### src/rtl/half_adder_rr_arbiter_pkg.sv
// Shared types for the round-robin half-adder arbiter: result-register FSM
// states and requester ID encodings.
package half_adder_arb_pkg;

   typedef enum logic {
      ST_EMPTY = 1'b0,
      ST_FULL  = 1'b1
   } resState_t;

   localparam logic ID0 = 1'b0;
   localparam logic ID1 = 1'b1;

endpackage

### src/rtl/half_adder_rr_arbiter_adder.sv
// Combinational WIDTH-bit adder with no carry-in; the MSB carry is exposed
// separately so the sum wraps on overflow.
module param_half_adder #(
   parameter int WIDTH = 4
) (
   input  logic [WIDTH-1:0] a,
   input  logic [WIDTH-1:0] b,
   output logic [WIDTH-1:0] s,
   output logic             cout
);

   assign {cout, s} = {1'b0, a} + {1'b0, b};

endmodule

### src/rtl/half_adder_rr_arbiter.sv
// Two requesters share one param_half_adder through a round-robin arbiter;
// results are registered onto a single valid/ready channel tagged with the ID.
module half_adder_rr_arbiter
   import half_adder_arb_pkg::*;
#(
   parameter int WIDTH = 4,
   parameter int CNT_W = 8
) (
   input  logic             clk,
   input  logic             rst,
   input  logic             req0_valid,
   input  logic [WIDTH-1:0] req0_a,
   input  logic [WIDTH-1:0] req0_b,
   output logic             req0_ready,
   input  logic             req1_valid,
   input  logic [WIDTH-1:0] req1_a,
   input  logic [WIDTH-1:0] req1_b,
   output logic             req1_ready,
   output logic             res_valid,
   input  logic             res_ready,
   output logic [WIDTH-1:0] res_sum,
   output logic             res_cout,
   output logic             res_id,
   output logic [CNT_W-1:0] grant_cnt0,
   output logic [CNT_W-1:0] grant_cnt1
);

   resState_t        r_state;
   resState_t        w_stateNext;
   logic             r_lastGrant;
   logic [WIDTH-1:0] r_sum;
   logic             r_cout;
   logic             r_id;
   logic [CNT_W-1:0] r_grantCnt0;
   logic [CNT_W-1:0] r_grantCnt1;

   logic             w_canAccept;
   logic             w_grant0;
   logic             w_grant1;
   logic             w_grant;
   logic [WIDTH-1:0] w_opA;
   logic [WIDTH-1:0] w_opB;
   logic [WIDTH-1:0] w_sum;
   logic             w_cout;

   // Requester 0 wins a tie when requester 1 held the last grant, and vice versa.
   always_comb begin
      w_canAccept = (r_state == ST_EMPTY) || res_ready;
      w_grant0    = 1'b0;
      w_grant1    = 1'b0;
      if (!rst && w_canAccept) begin
         if (req0_valid && (!req1_valid || (r_lastGrant == ID1))) begin
            w_grant0 = 1'b1;
         end else if (req1_valid) begin
            w_grant1 = 1'b1;
         end
      end
   end

   assign w_grant    = w_grant0 | w_grant1;
   assign req0_ready = w_grant0;
   assign req1_ready = w_grant1;

   assign w_opA = w_grant1 ? req1_a : req0_a;
   assign w_opB = w_grant1 ? req1_b : req0_b;

   param_half_adder #(
      .WIDTH (WIDTH)
   ) u_adder (
      .a    (w_opA),
      .b    (w_opB),
      .s    (w_sum),
      .cout (w_cout)
   );

   always_comb begin
      w_stateNext = r_state;
      case (r_state)
         ST_EMPTY: if (w_grant) w_stateNext = ST_FULL;
         ST_FULL:  if (res_ready && !w_grant) w_stateNext = ST_EMPTY;
         default:  w_stateNext = ST_EMPTY;
      endcase
   end

   always_ff @(posedge clk) begin
      if (rst) begin
         r_state     <= ST_EMPTY;
         r_lastGrant <= ID1;
         r_sum       <= '0;
         r_cout      <= 1'b0;
         r_id        <= ID0;
         r_grantCnt0 <= '0;
         r_grantCnt1 <= '0;
      end else begin
         r_state <= w_stateNext;
         if (w_grant) begin
            r_sum       <= w_sum;
            r_cout      <= w_cout;
            r_id        <= w_grant1 ? ID1 : ID0;
            r_lastGrant <= w_grant1 ? ID1 : ID0;
         end
         // Counters stick at all-ones rather than wrapping.
         if (w_grant0 && (r_grantCnt0 != {CNT_W{1'b1}})) begin
            r_grantCnt0 <= r_grantCnt0 + 1'b1;
         end
         if (w_grant1 && (r_grantCnt1 != {CNT_W{1'b1}})) begin
            r_grantCnt1 <= r_grantCnt1 + 1'b1;
         end
      end
   end

   assign res_valid  = (r_state == ST_FULL);
   assign res_sum    = r_sum;
   assign res_cout   = r_cout;
   assign res_id     = r_id;
   assign grant_cnt0 = r_grantCnt0;
   assign grant_cnt1 = r_grantCnt1;

endmodule

### config.mk
export PLATFORM = asap7
export DESIGN_NAME = half_adder_rr_arbiter
export DESIGN_NICKNAME = d
export VERILOG_FILES = /design/src/rtl/half_adder_rr_arbiter_pkg.sv /design/src/rtl/half_adder_rr_arbiter_adder.sv /design/src/rtl/half_adder_rr_arbiter.sv
export SDC_FILE = /design/constraint.sdc
export NUM_CORES = 1
export LEC_CHECK = 0
export BUFFER_PORTS_ARGS = -buffer_cell BUFx4_ASAP7_75t_R
export CAP_MARGIN = 20
export CORE_ASPECT_RATIO = 0.7
export CORE_MARGIN = 1
export CORE_UTILIZATION = 54
export CORNER = BC
export CTS_BUF_LIST = BUFx4_ASAP7_75t_R BUFx8_ASAP7_75t_R
export CTS_CLUSTER_SIZE = 14
export DETAILED_ROUTE_END_ITERATION = 7
export PLACE_DENSITY = 0.83
export SLEW_MARGIN = 20
export SYNTH_ARGS = -nofsm -noshare
export SYNTH_HDL_FRONTEND = slang
export SYNTH_SLANG_ARGS = --single-unit
### constraint.sdc
# times in ps, capacitances in fF
create_clock -name clk -period 360 [get_ports clk]
set_input_delay 36 -clock clk [delete_from_list [all_inputs] [get_ports clk]]
set_output_delay 36 -clock clk [all_outputs]
set_load 2 [all_outputs]
== Yosys cells after proc, flatten, opt, wreduce, memory -nomap -nowiden ==
Index checks and enable logic that the tools add are counted.

* Bits in registers: 24
* Bits of input ports: 21
* Output and inout bits: 25
* Word-level logic and storage cells: 35

* $add $sub $neg: 3
* Eq/ne operators: 2
* Mux-type cells: 11
* Bitwise gates (word level): 2
* Reduce and logical (&&, ||, !) cells: 10

{| class="wikitable"
|+ Operators with widths
! kind !! count
|-
| 8-bit by 1-bit adder with 8-bit output (second input constant) || 2
|-
| 8-bit != test (second input constant) || 2
|-
| 1-bit two-way mux || 8
|-
| 4-bit two-way mux || 2
|-
| 4-bit by 4-bit adder with 5-bit output || 1
|-
| 1-bit logical AND || 5
|-
| 1-bit logical NOT || 3
|-
| 1-bit logical OR || 2
|-
| 1-bit one-hot mux with 2 select lines || 1
|-
| 1-bit NOT || 1
|-
| 1-bit bitwise OR || 1
|}

== Longest topological paths before layout ==
Gate-level depths: netlist of the first run.

* Word-level depth: 10
* Gate-level depth with buffers: 13
* Gate-level depth less buffers: 12

== Modules after synthesis ==
From an unflattened synthesis of the first run, not the netlist that was laid out.

* Cells, all modules: 162
* Area, all modules: 20.062 µm²

{| class="wikitable"
|+ By module, submodules not included
! module !! times used !! cells each !! area each (µm²) !! sequential area each (µm²)
|-
| half_adder_rr_arbiter || 1 || 146 || 17.919 || 6.998
|-
| param_half_adder || 1 || 16 || 2.143 || 0.000
|}

== Worst setup path after synthesis of the first run ==
Ideal clock, no wire load.

* Kind: input port to flip-flop
* Start: input rst
* End: register r_cout (netlist: res_cout)
* Library setup time: 15.1 ps
* Arrival time: 261.3 ps
* Data required time: 344.9 ps
* Slack: 83.6 ps
* Stages: 13
* Buffers on the path: 2
* Path through: INVx2 -> OA211x2 -> BUFx3 -> NAND2x1 -> BUFx3 -> AND3x1 -> NOR2x1 -> FAx1 -> MAJx2 -> AND3x1 -> AO21x1 -> MAJx2 -> OA21x2

* Word-level cells in the longest chain between the ends: 5
* Elaborated cells between the ends (all ways): 8
* Classes of those cells: 1 x add/sub; 4 x mux; 1 x bitwise; 2 x reduce/logical

{| class="wikitable"
|+ Ends and longest elaborated chain
! what !! RTL line !! text
|-
| from (decl) || half_adder_rr_arbiter.sv:10 || <nowiki>input logic rst,</nowiki>
|-
| 1-bit logical NOT || half_adder_rr_arbiter.sv:51 || <nowiki>if (!rst && w_canAccept) begin</nowiki>
|-
| 1-bit logical AND || half_adder_rr_arbiter.sv:51 ||
|-
| 1-bit two-way mux || half_adder_rr_arbiter.sv:51 ||
|-
| 4-bit two-way mux, on equally long branches || half_adder_rr_arbiter.sv:64, half_adder_rr_arbiter.sv:65 ||
|-
| 4-bit by 4-bit adder with 5-bit output || half_adder_rr_arbiter_adder.sv:12 || <nowiki>assign {cout, s} = {1'b0, a} + {1'b0, b};</nowiki>
|-
| to (signal assigned) || half_adder_rr_arbiter.sv:98 || <nowiki>r_cout <= w_cout;</nowiki>
|-
| to (decl) || half_adder_rr_arbiter.sv:32 || <nowiki>logic r_cout;</nowiki>
|}

Parallel ways exist; a longest one is shown, timed or not.
A chain may end at the register's enable or synchronous reset.

== Final worst setup path of the first run ==
Same ends and word-level chain as after synthesis.

==> results of run 1 <==
[worst register-to-register path: stages (launching register included)]
cell and delay (ps):
DFFHQNx1 45, OA211x2 26, NAND2x1 28, INVx1 27
AND3x1 22, NOR2x1 12, FAx1 32, MAJx2 24
AND3x1 17, AO21x1 13, MAJx2 18, OA21x2 15
[report_power, final]
part	total (mW)	internal [mW]	leakage (nW)	switching, mW
clock network	0.0537	0.0217	0.277	0.0320
registers	0.111	0.107	3.90	0.00339
logic	0.0660	0.0371	13.1	0.0289
total	0.231	0.166	17.3	0.0643
[kinds of logic (layout without fill, tap and decap cells)]
group | after synthesis | in the layout | share of synthesized area [%]
buffers and inverters | 36 | 80 | 9.12
AOI/OAI and AO/OA | 36 | 36 | 18.9
xor gates and xnor gates | 11 | 11 | 8.43
adders and majority gates | 4 | 4 | 2.86
and+or+nand+nor | 61 | 61 | 27.3
DFF | 24 | 24 | 33.4
[cell usage after synthesis]
cell	number	area, sq um
OR5x1	3	0.350
INVx2	1	0.0583
OR4x1	2	0.204
XOR2x2	2	0.321
OA21x2	7	0.714
BUFx2	3	0.219
OR2x2	4	0.350
AOI21x1	5	0.583
OAI21x1	1	0.117
FAx1	1	0.204
AO21x1	10	0.875
XNOR2x2	9	1.44
AOI211x1	1	0.175
OR3x1	9	0.787
NAND2x1	4	0.350
NOR3x1	3	0.481
DFFHQNx1	24	7.00
AND4x1	3	0.306
NOR2x1	11	0.962
BUFx6f	1	0.146
OA22x2	1	0.146
AND2x2	8	0.700
AO22x1	2	0.262
BUFx3	3	0.262
AND3x1	14	1.22
AO221x1	1	0.146
MAJx2	3	0.394
AO32x1	1	0.117
OA211x2	7	0.816
INVx1	28	1.22
[path summary, 6_finish.rpt]
| check | depth (start not counted) | startpoint | endpoint | slack, ps |
|---|---|---|---|---|
| setup reg to reg | 11 | res_valid$_SDFF_PP0_ | res_cout$_SDFFE_PP0P_ | 75 |
| hold reg to reg | 1 | grant_cnt1[7]$_SDFFE_PP0P_ | grant_cnt1[6]$_SDFFE_PP0P_ | 39 |
| setup / recovery | 13 | rst | res_cout$_SDFFE_PP0P_ | 67 |
| hold / removal | 2 | rst | grant_cnt0[7]$_SDFFE_PP0P_ | 12 |
[routing by layer]
layer / track usage (%) / wire [um] / share of wire [%] / vias up
M4: 3.39 / 40 / 9.6 / 32
M1: - / - / - / 664
M5: 2.30 / 22 / 5.3 / 0
M7: 0 / 0 / 0 / -
M2: 18.3 / 164 / 39 / 817
M6: 0 / 0 / 0 / 0
M3: 14.7 / 189 / 45 / 81
[state kept, by name, indices dropped and copies added (netlist names)]
name	count
grant_cnt0	8
grant_cnt1	8
r_lastGrant	1
res_cout	1
res_id	1
res_sum	4
res_valid	1
[per-stage QoR]
stage                     std cells  power, mW
final                           252      0.231
after global placement          248      0.180
after detailed placement        248      0.181
after floorplan                 172      0.158
after CTS                       252      0.231
after global routing            252      0.237
[cell type report]
| type | instances | share of cell area [%] |
|---|---|---|
| clock buffer | 3 | 1.16 |
| clock inverter | 1 | 0.275 |
| inverter | 29 | 4.84 |
| multi-input combinational | 112 | 45.4 |
| sequential | 24 | 26.4 |
| tap | 36 | 3.96 |
| timing repair buffer | 47 | 18.0 |
==> results.toml, run 1 <==
[layout]
drive_gt1_share_pct = 43.1
syn_to_final_growth_pct = 26.6
multi_input_area_sq_um = 12.0
nNetsFinal = 239
final_cell_mix = "BUFx4 (48), INVx1 (28), DFFHQNx1 (24)"
fin_util_pct = 73.7
stdcell_area_sq_um = 26.5
antenna_cells = 0
final_common_cell = "BUFx4"
num-fill-cells = 180
seqCellArea_sq_um = 7.00

[timing]
fmax_mhz = 3410
layout_min_cycle_time_ps = 293
min_period_over_period_pct = 81.4
setup_viol = 0
fin_hold_ws_ps = 12.1
setup_slack_ps = 67.1
relSlewSlack_pct = 76.0
report.final.slew_viol_count = 0
final.setup.tns_ps = 0
fin_skew_ps = 1.99
finalHoldViolCount = 0
rsz0062_at_grt = "no"
worst_pin_slew_ps = 76.9

[die]
die_h_um = 7.21
dieArea_sq_um = 68.1
core_sq_um = 36.0
io_pins = 46
die_w_um = 9.44
rows = 18
initial_utilization_pct = 58.2

[setup_path]
critPathMaxStageDelay_ps = 37
path_max_fanout = 16
crit_arrival_ps = 333
cpMaxStageDelayCell = "OA211x2"
crit_family = "simple AND/OR/NAND/NOR gates"
worstPathRequired_ps = 400
cp-start-kind = "primary input"
cp-end-kind = "flip-flop"
path_class = "in2reg"
crit_chain = "BUFx4 > INVx2 > OA211x2 > NAND2x1 > INVx1 > AND3x1 > NOR2x1 > FAx1 > MAJx2 > AND3x1 > AO21x1 > MAJx2 > OA21x2"
critical_path_buf_inv_count = 3

[place]
placed_area_sq_um = 26.1
post-place-ws_ps = 21.7
gp_congestion = 0.528
port_buffers = 45
hpwlAfterDp_um = 345

[cts]
clk_latency_ps = 40
cts_buffers = 3
clkTransAtPathRegs_ps = 20
hold_buffers = 0
cts-root-buf = "BUFx4"
cts_buffer_depth = 2
clock_sinks = 24
post-cts-setup-buffer-count = 0
cts_tree = "built"
htreeDepth = 1
post_cts_resized = 0

[power]
power_density_mw_per_mm2 = 8700
leakage_nw = 17.3
irDropWorstVdd_v = 0.00309

[routing]
drtAntennaViolNets = 0
drc = 0
drt-pass1-iter-count = 4
drt_iter0_markers = 46
via_count = 1594
wl_per_cell_um = 1.65
routed_wl_um = 416
vias_per_cell = 6.33

[global_route]
grt_max_degree = 17
grt_pass1_wl_um = 699
grt-ovfl-total = 0
grt_pass1_vias = 1601
grt_usage_pct = 7.92

[logic_synthesis]
synth_warnings = 1
postSynthAreaPerCell_sq_um = 0.122
synth_fp_nets = 194
synth.distinct_cells = 30
yosysSeqAreaShare_pct = 33.4
synth_seq_cells = 24
syn_inst = 172
netlist_area_sq_um = 20.9

[run_status]
status = "finished clean"

[worst_hold_path]
min_path_type = "in2reg"

[job]
drv_cap = 0
(Power assumes the default switching activity.)
==> run 2, diff against run 1 <==
Clock period 360 ps to 300 ps, I/O delays scaled along.
==> run 2 against run 1 <==
Combinational power increased by 22%; final area increased by 0.66%; sequential cell count unchanged; largest power group unchanged; clock skew up 0.33 ps; critical path type is now reg2reg.
==> results.toml, run 2 (synthesis gave the netlist of run 1 again) <==
[power]
seqPwrFrac_pct = 47.8
p_switching_uw = 77.9
irDropWorstVdd_v = 0.00308
cellInternalPower_uw = 200
switching_share_pct = 28.0
p_clk_share_pct = 23.3
power_density_mw_per_mm2 = 10400
combPwrFrac_pct = 28.9
leakage_nw = 17.5

[die]
io_pins = 46
core_sq_um = 36.0
dieArea_sq_um = 68.1
rows = 18
initial_utilization_pct = 58.2
die_h_um = 7.21
die_w_um = 9.44

[cts]
cts_buffers = 3
htreeDepth = 1
clkTransAtPathRegs_ps = 20
post_cts_resized = 0
cts-root-buf = "BUFx4"
cts_buffer_depth = 2
clk_latency_ps = 40
post-cts-setup-buffer-count = 0
hold_buffers = 0
clock_sinks = 24
cts_tree = "built"

[place]
hpwlAfterDp_um = 360
placed_area_sq_um = 26.3
gp_congestion = 0.519
port_buffers = 45

[setup_path]
cp-end-kind = "flip-flop"
path_class = "reg2reg"
crit_arrival_ps = 292
worst-r2r-cell-count = 11
worstPathRequired_ps = 334
path_max_fanout = 4
cp-start-kind = "flip-flop"

[global_route]
grt-ovfl-total = 0
grt_max_degree = 16
grt_pass1_wl_um = 743
grt_usage_pct = 8.50
grt_pass1_vias = 1698

[timing]
relSlewSlack_pct = 83.1
min_period_over_period_pct = 85.8
report.final.slew_viol_count = 0
setup_viol = 0
final.setup.tns_ps = 0
worst_pin_slew_ps = 53.9
fmax_mhz = 3880
finalHoldViolCount = 0
fin_skew_ps = 2.33
layout_min_cycle_time_ps = 258
rsz0062_at_grt = "no"

[layout]
antenna_cells = 0
final_cell_mix = "BUFx4 (48), INVx1 (28), DFFHQNx1 (24)"
stdcell_area_sq_um = 26.7
final_common_cell = "BUFx4"
syn_to_final_growth_pct = 27.4
drive_gt1_share_pct = 43.6
seqCellArea_sq_um = 7.00
num-fill-cells = 186
multi_input_area_sq_um = 12.0
nNetsFinal = 241

[routing]
wl_m4_um = 54
drc = 0
drtAntennaViolNets = 0
wl_per_cell_um = 1.75
vias_per_cell = 6.55
drt_iter0_markers = 47
routed_wl_um = 444
via_count = 1663
wl_m3_um = 203
wl_m2_um = 154
drt-pass1-iter-count = 3

[worst_hold_path]
min_path_type = "in2reg"
hold_depth = 2

[job]
drv_cap = 0

[run_status]
status = "finished clean"
[run 2: cell types whose count changed in the layout (fill, tap and decap cells not counted), sizes merged]
cell and delta:
BUF +2
[run 2: area by class of cell]
class | instances | share of cell area (%)
clock buffer | 3 | 1.15
timing repair buffer | 49 | 18.5
clock inverter | 1 | 0.273
inverter | 29 | 4.81
sequential | 24 | 26.2
tap | 36 | 3.93
multi-input combinational | 112 | 45.1
[run 2: power by group through the flow]
stage	combinational (mW)	sequential, mW	clock, mW
global placement	0.0792	0.138	0
finish	0.0804	0.133	0.0648
CTS	0.0804	0.133	0.0654
detailed placement	0.0801	0.138	0
global route	0.0834	0.133	0.0686
floorplan	0.0529	0.137	0
[run 2: stage by stage]
step / std cells / hold WS [ps] / total power [mW] / worst slack, ps / utilization, %
after global placement: 250 / 38.3 / 0.217 / 26.9 / 73.2
after CTS: 254 / 6.02 / 0.279 / 44.4 / 74.2
after floorplan: 172 / 36.7 / 0.190 / 27.9 / -
after detailed placement: 250 / 39.9 / 0.218 / 21.6 / 73.2
final: 254 / 7.20 / 0.278 / 42.5 / 74.2
after global routing: 254 / 7.06 / 0.285 / 36.8 / 74.2
[run 2: routing by layer]
| metal | track usage [%] | up-vias | share of wire (%) |
|---|---|---|---|
| M7 | 0 | - | 0 |
| M6 | 0 | 0 | 0 |
| M5 | 3.21 | 0 | 7.0 |
| M4 | 4.48 | 32 | 12 |
| M3 | 16.7 | 112 | 46 |
| M2 | 17.3 | 851 | 35 |
| M1 | - | 668 | - |
[run 2: worst paths after layout]
path                                                  from                         end  slack, ps
worst max-delay path                  res_valid$_SDFF_PP0_       res_cout$_SDFFE_PP0P_         42
worst max register to register        res_valid$_SDFF_PP0_       res_cout$_SDFFE_PP0P_         42
worst min register to register  grant_cnt1[7]$_SDFFE_PP0P_  grant_cnt1[6]$_SDFFE_PP0P_         40
worst min-delay path                                   rst  grant_cnt1[0]$_SDFFE_PP0P_          7
[run 2: critical path, stage by stage (launching register included)]
cell and delay (ps):
DFFHQNx1 45, OA211x2 26, NAND2x1 13, INVx1 17, AND3x1 21, NOR2x1 12
FAx1 31, MAJx2 23, AND3x1 18, AO21x1 13, MAJx2 17, OA21x2 14
